[src/rtl/fc_ctrl_pkg.sv]
`default_nettype none
// ============================================================================
// fc_ctrl_pkg : constants and state type shared by the FC-layer controllers
// Rev 1.0
// ============================================================================
package fc_ctrl_pkg;

   localparam int N_CLASSES   = 10;
   localparam int SCORE_W     = 16;
   localparam int CLASS_IDX_W = 4;

   typedef enum logic [1:0] {
      IDLE  = 2'd0,
      READ  = 2'd1,
      DRAIN = 2'd2,
      DONE  = 2'd3
   } state_t;

endpackage
`default_nettype wire

[src/rtl/argmax_seq_ctrl.sv]
`default_nettype none
// ============================================================================
// argmax_seq_ctrl : scans N_CLASSES scores with one comparator, returns argmax
// Rev 1.0
// ============================================================================
module argmax_seq_ctrl
   import fc_ctrl_pkg::*;
#(
   parameter int N_CLASSES = fc_ctrl_pkg::N_CLASSES,
   parameter int DATA_W    = fc_ctrl_pkg::SCORE_W,
   parameter int IDX_W     = fc_ctrl_pkg::CLASS_IDX_W
) (
   input  logic              clk,
   input  logic              rst,
   input  logic              start,
   output logic              busy,
   output logic              rd_en,
   output logic [IDX_W-1:0]  rd_addr,
   input  logic [DATA_W-1:0] rd_data,
   output logic              res_valid,
   input  logic              res_ready,
   output logic [IDX_W-1:0]  classified,
   output logic [DATA_W-1:0] max_val
);

   localparam logic [IDX_W-1:0] LAST_ADDR = IDX_W'(N_CLASSES - 1);

   state_t            state;
   logic              data_vld;
   logic [DATA_W-1:0] run_max;
   logic [IDX_W-1:0]  run_idx;
   logic [IDX_W-1:0]  data_idx;
   logic              take;

   // Strict compare: an equal later score never displaces the earlier index.
   assign take = data_vld && (rd_data > run_max);

   always_ff @(posedge clk or posedge rst) begin
      if (rst) begin
         state      <= IDLE;
         busy       <= 1'b0;
         rd_en      <= 1'b0;
         rd_addr    <= '0;
         res_valid  <= 1'b0;
         classified <= '0;
         max_val    <= '0;
         data_vld   <= 1'b0;
         run_max    <= '0;
         run_idx    <= '0;
         data_idx   <= '0;
      end else begin
         data_vld <= rd_en;
         if (take) begin
            run_max <= rd_data;
            run_idx <= data_idx;
         end
         if (data_vld) begin
            data_idx <= data_idx + IDX_W'(1);
         end

         case (state)
            IDLE: begin
               run_max  <= '0;
               run_idx  <= '0;
               rd_addr  <= '0;
               data_idx <= '0;
               if (start) begin
                  state <= READ;
                  busy  <= 1'b1;
                  rd_en <= 1'b1;
               end
            end
            READ: begin
               if (rd_addr == LAST_ADDR) begin
                  rd_en <= 1'b0;
                  state <= DRAIN;
               end else begin
                  rd_addr <= rd_addr + IDX_W'(1);
               end
            end
            DRAIN: begin
               // Last score is on rd_data now; fold it in while committing.
               classified <= take ? data_idx : run_idx;
               max_val    <= take ? rd_data : run_max;
               res_valid  <= 1'b1;
               state      <= DONE;
            end
            DONE: begin
               if (res_ready) begin
                  res_valid <= 1'b0;
                  busy      <= 1'b0;
                  state     <= IDLE;
               end
            end
            default: state <= IDLE;
         endcase
      end
   end

endmodule
`default_nettype wire

[config.mk]
export PLATFORM = asap7
export DESIGN_NAME = argmax_seq_ctrl
export DESIGN_NICKNAME = d
export VERILOG_FILES = /design/src/rtl/fc_ctrl_pkg.sv /design/src/rtl/argmax_seq_ctrl.sv
export SDC_FILE = /design/constraint.sdc
export NUM_CORES = 1
export LEC_CHECK = 0
export ABC_AREA = 1
export BUFFER_PORTS_ARGS = -buffer_cell BUFx2_ASAP7_75t_R
export CORE_ASPECT_RATIO = 0.5
export CORE_MARGIN = 1.5
export CORE_UTILIZATION = 30
export CORNER = BC
export DETAILED_ROUTE_END_ITERATION = 7
export GPL_ROUTABILITY_DRIVEN = 0
export PLACE_DENSITY_LB_ADDON = 0.3
export SYNTH_ARGS = -nofsm -noshare
export SYNTH_HDL_FRONTEND = slang
export SYNTH_SLANG_ARGS = --single-unit
[constraint.sdc]
# times in ps, capacitances in fF
create_clock -name clk -period 350 [get_ports clk]
set_input_delay 35 -clock clk [delete_from_list [all_inputs] [get_ports clk]]
set_output_delay 35 -clock clk [all_outputs]
set_load 5 [all_outputs]
Word-level counts from Yosys, hierarchy flattened
Index checks and enable logic that the tools add are counted.
Word-level totals
  bits in registers: 54
  latch bits: 0
  bits in writable memories: 0
  memory bits (read-only): 0
  input bits: 20
  output and inout port bits: 27
  word-level logic and storage cells: 51
  memories: 0
Cells by class
  add/subtract/negate cells: 2
  multiply operators: 0
  div/mod/pow operators: 0
  magnitude comparators: 1
  equality and inequality tests: 8
  shift operators: 0
  multiplexer cells: 18
  bitwise gates (word level): 0
  reductions and logical operators: 11
Operator list (count)
  $mux 16: 2
  $mux 4: 5
  $gt 16x16->1: 1
  $reduce_and 3->1: 3
  $add 4x1->4 const B: 2
  $ne 2x2->1 const B: 4
  $pmux 2 s4: 1
  $pmux 4 s2: 1
  $reduce_bool 2->1: 4
  $mux 2: 3
  $pmux 1 s2: 3
  $eq 2x2->1 const B: 2
  $eq 4x4->1 const B: 1
  $reduce_and 2->1: 2
  $mux 1: 3
  $eq 2x1->1 const B: 1
  $logic_not 2->1: 1
  $logic_and 1x1->1: 1

Logic depth before layout (Yosys ltp)
  word-level depth: 4
  mapped depth: 12
  depth with buffers taken out: 11

Worst setup path after synthesis
No wires, ideal clock.
  kind: reg2reg
  start: reg run_max[11]
  end: reg classified[3]
  data arrival time: 192.3 ps
  required time: 335.1 ps
  path slack: 142.9 ps
  cell stages (with the launch flop): 11
  path buffers: 1
  period minus slack after synthesis: 207.1 ps
  cell sequence: DFFASRHQNx1 XNOR2x1 NOR2x2 NAND2x2 INVx1 NAND2x1 OAI21x1 BUFx3 AOI211x1 OAI21x1 NAND2x2
On the way
  longest elaborated chain between the ends: 3
Ends and longest elaborated chain
  from (decl): line argmax_seq_ctrl.sv:30  | logic [DATA_W-1:0] run_max;
  from (signal assigned): line argmax_seq_ctrl.sv:54  | run_max <= rd_data;
  $gt 16x16->1: line argmax_seq_ctrl.sv:36  | assign take = data_vld && (rd_data > run_max);
  $logic_and 1x1->1: line argmax_seq_ctrl.sv:36
  $mux 4
  to (signal assigned): line argmax_seq_ctrl.sv:83  | classified <= take ? data_idx : run_idx;
  to (decl): line argmax_seq_ctrl.sv:22  | output logic [IDX_W-1:0] classified,
No other way between the ends.
A chain may end at the register's enable or synchronous reset.

Worst setup path after layout
  start: reg run_max[11]
  end: reg classified[1]
The elaborated chain is that of the path after synthesis.

==> results.py <==
metrics = {
    "outcome": {
        "outcome": "finished, final reports clean",
    },
    "layout": {
        "final_common_cell": "INVx1",
        "nets": 477,
        "fillers": 827,
        "layout_common_cells": "INVx1 (62), DFFASRHQNx1 (54), TIEHIx1 (54)",
        "diodes": 0,
        "areaGrowthSynthToFinish_pct": 13.3,
        "final_cell_area_sq_um": 58.4,
        "drive_gt1_share_pct": 26.6,
    },
    "clock_tree": {
        "cts-root-buf": "BUFx4",
        "clk_latency_ps": 45,
        "clk_pin_slew_worst_paths_ps": 21,
        "hold_buffers": 0,
        "cts_setup_buffers": 0,
        "cts_buffer_depth": 2,
        "cts_buffers": 5,
        "h-tree-depth": 2,
        "cts.sinks": 54,
        "cts_resized": 0,
        "cts_tree": "built",
    },
    "sta": {
        "fin_skew_ps": 3.20,
        "max-slew-margin-rel_pct": 54.7,
        "fmax_mhz": 3500,
        "finalSetupTns_ps": 0,
        "finalSetupViolCount": 0,
        "hold_viol_final": 0,
        "finalCritPeriodShare_pct": 81.5,
        "worst_pin_slew_ps": 145,
        "layout_min_cycle_time_ps": 285,
        "fin_hold_ws_ps": 5.33,
        "rsz0062_at_grt": "false",
        "final_max_slew_viol_count": 0,
    },
    "detailed_routing": {
        "vias": 3369,
        "wire_per_inst_microns": 1.93,
        "via_per_inst": 6.43,
        "ant_nets": 0,
        "dr.pass1.iters": 4,
        "dr.first_iter.drc_count": 45,
        "drc_errors": 0,
        "wirelength_microns": 1010,
    },
    "placed_design": {
        "place_area_sq_um": 57.6,
        "dpl.hpwl_microns": 737,
        "numPortBuffers": 46,
    },
    "floorplanning": {
        "num_rows": 33,
        "core-area_sq_um": 165,
        "ioPinCount": 47,
        "fp.dieArea_sq_um": 264,
        "die_x_microns": 21.5,
        "die_h_microns": 12.3,
        "start_util_pct": 31.3,
    },
    "worst_setup_path": {
        "crit_path_end_kind": "flip-flop",
        "crit_type": "reg2reg",
        "crit_buf_inv": 0,
        "crit_slowest_cell": "DFFASRHQNx1",
        "arrival_ps": 317,
        "start_kind": "flip-flop",
        "cp_slowest_stage_delay_ps": 59,
        "crit_family": "simple AND/OR/NAND/NOR gates",
        "crit_top_cell": "NAND2x2",
        "crit_required_ps": 381,
        "crit_fanout": 21,
        "cp_cell_sequence": "XNOR2x1 -> NOR2x2 -> NAND2x2 -> NOR2x1 -> NAND2x2 -> NAND2x2 -> AOI21x1 -> OAI21x1 -> NAND2x1",
    },
    "global_routing": {
        "grt_first_pass_wirelength_microns": 1580,
        "grt-ovfl-total": 0,
        "grt_max_degree": 55,
        "track_usage_pct": 4.72,
        "first_global_vias": 3090,
    },
    "pwr": {
        "p_leak_nw": 25.7,
        "ir_worst_vdd_mv": 3.47,
        "power_density_nw_per_um2": 24300,
    },
    "yosys": {
        "synth_cell_types": 32,
        "ys.warnings.count": 1,
        "ys_seq_area_share_pct": 39.8,
        "netlist_instances": 366,
        "synth_area_per_cell_sq_um": 0.141,
        "netlist_area_sq_um": 51.5,
        "ys_ff_latch": 54,
    },
    "flow_run": {
        "cap_violations": 0,
    },
    "hold_path": {
        "min_path_type": "in2reg",
    },
}
[worst register-to-register path: cells and delay by family, from the launching register on]
kind | cells | stage delay [ps]
simple gates | 6 | 146
flops | 1 | 59
compound gates | 2 | 43
xor+xnor | 1 | 25
[where the power goes]
part	total (mW)	leakage [nW]	switching, mW	internal (mW)
clock network	0.117	0.516	0.0738	0.0435
registers	0.467	6.06	0.108	0.360
logic	0.833	19.1	0.495	0.338
total	1.42	25.7	0.676	0.741
[path summary, 6_finish.rpt]
path	from	end	slack [ps]	cells past startpoint
max in group asynchronous	rst	rd_addr[3]$_DFFE_PP0P_	290	3
worst max-delay path	run_max[11]$_DFF_PP0_	classified[1]$_DFFE_PP0P_	65	9
worst max register to register	run_max[11]$_DFF_PP0_	classified[1]$_DFFE_PP0P_	65	9
worst min register to register	rd_en$_DFFE_PP0P_	data_vld$_DFF_PP0_	35	1
min in group asynchronous	rst	max_val[3]$_DFFE_PP0P_	16	3
worst min-delay path	start	state[0]$_DFFE_PP0P_	5	2
[per-stage QoR]
step | setup slack [ps] | util [%] | std cells | total power, mW
after CTS | 71.2 | 35.5 | 524 | 1.43
after global placement | 74.3 | 35.0 | 516 | 1.31
after global routing | 55.8 | 35.5 | 524 | 1.48
final | 64.6 | 35.5 | 524 | 1.42
after floorplan | 143 | - | 419 | 1.21
after detailed placement | 73.5 | 35.0 | 516 | 1.31
[routing by layer]
metal  share of wire (%)  global-route usage, %  wire length, microns  vias up
M1                     -                      -                     -     1305
M2                    43                   11.3                   437     1902
M3                    46                   8.82                   470      118
M4                   6.2                   1.49                    63       44
M5                   4.0                   1.47                    41        0
M6                     0                      0                     0        0
M7                     0                      0                     0        -
[area by class of cell]
class,count,area (sq um),area share (%)
tie cells,54,2.36,4.05
inverters,63,2.77,4.75
repair buffers,50,3.70,6.35
well taps,66,1.92,3.30
multi-input cells,229,26.4,45.2
flip-flops and latches,54,20.5,35.1
clock buffers,7,0.656,1.12
clock inverters,1,0.0729,0.125
[logic make-up (layout without fill, tap and decap cells)]
| logic type | Yosys count | count (layout) | share of synthesized area, % |
|---|---|---|---|
| compound gates | 130 | 130 | 29.7 |
| flops | 54 | 54 | 39.8 |
| simple gates | 84 | 84 | 16.9 |
| buf+inv | 82 | 121 | 8.89 |
| xor+xnor | 14 | 14 | 4.42 |
| fa+ha+maj | 1 | 1 | 0.255 |
| other cells | 1 | 54 | 0.0849 |
[registers in the layout, indices dropped and copies added (netlist names)]
register	count
busy	1
classified	4
data_idx	4
data_vld	1
max_val	16
rd_addr	4
rd_en	1
res_valid	1
run_idx	4
run_max	16
state	2
[synthesized netlist by cell type (all sizes together)]
cell type	number	share of area (%)
AND2	2	0.34
AND3	6	1.0
AO21	25	4.2
AO22	1	0.25
AO221	1	0.28
AOI21	29	6.6
AOI211	20	6.8
AOI22	1	0.28
BUF	19	3.5
DFFASRHQN	54	40
INV	63	5.4
MAJ	1	0.25
NAND2	46	9.5
NAND3	2	0.62
NOR2	24	4.5
NOR3	1	0.31
OA21	27	5.4
OAI21	25	5.7
OAI22	1	0.28
OR2	2	0.34
OR4	1	0.20
TIEHI	1	0.085
XNOR2	10	3.2
XOR2	4	1.2
(Power assumes the default switching activity.)
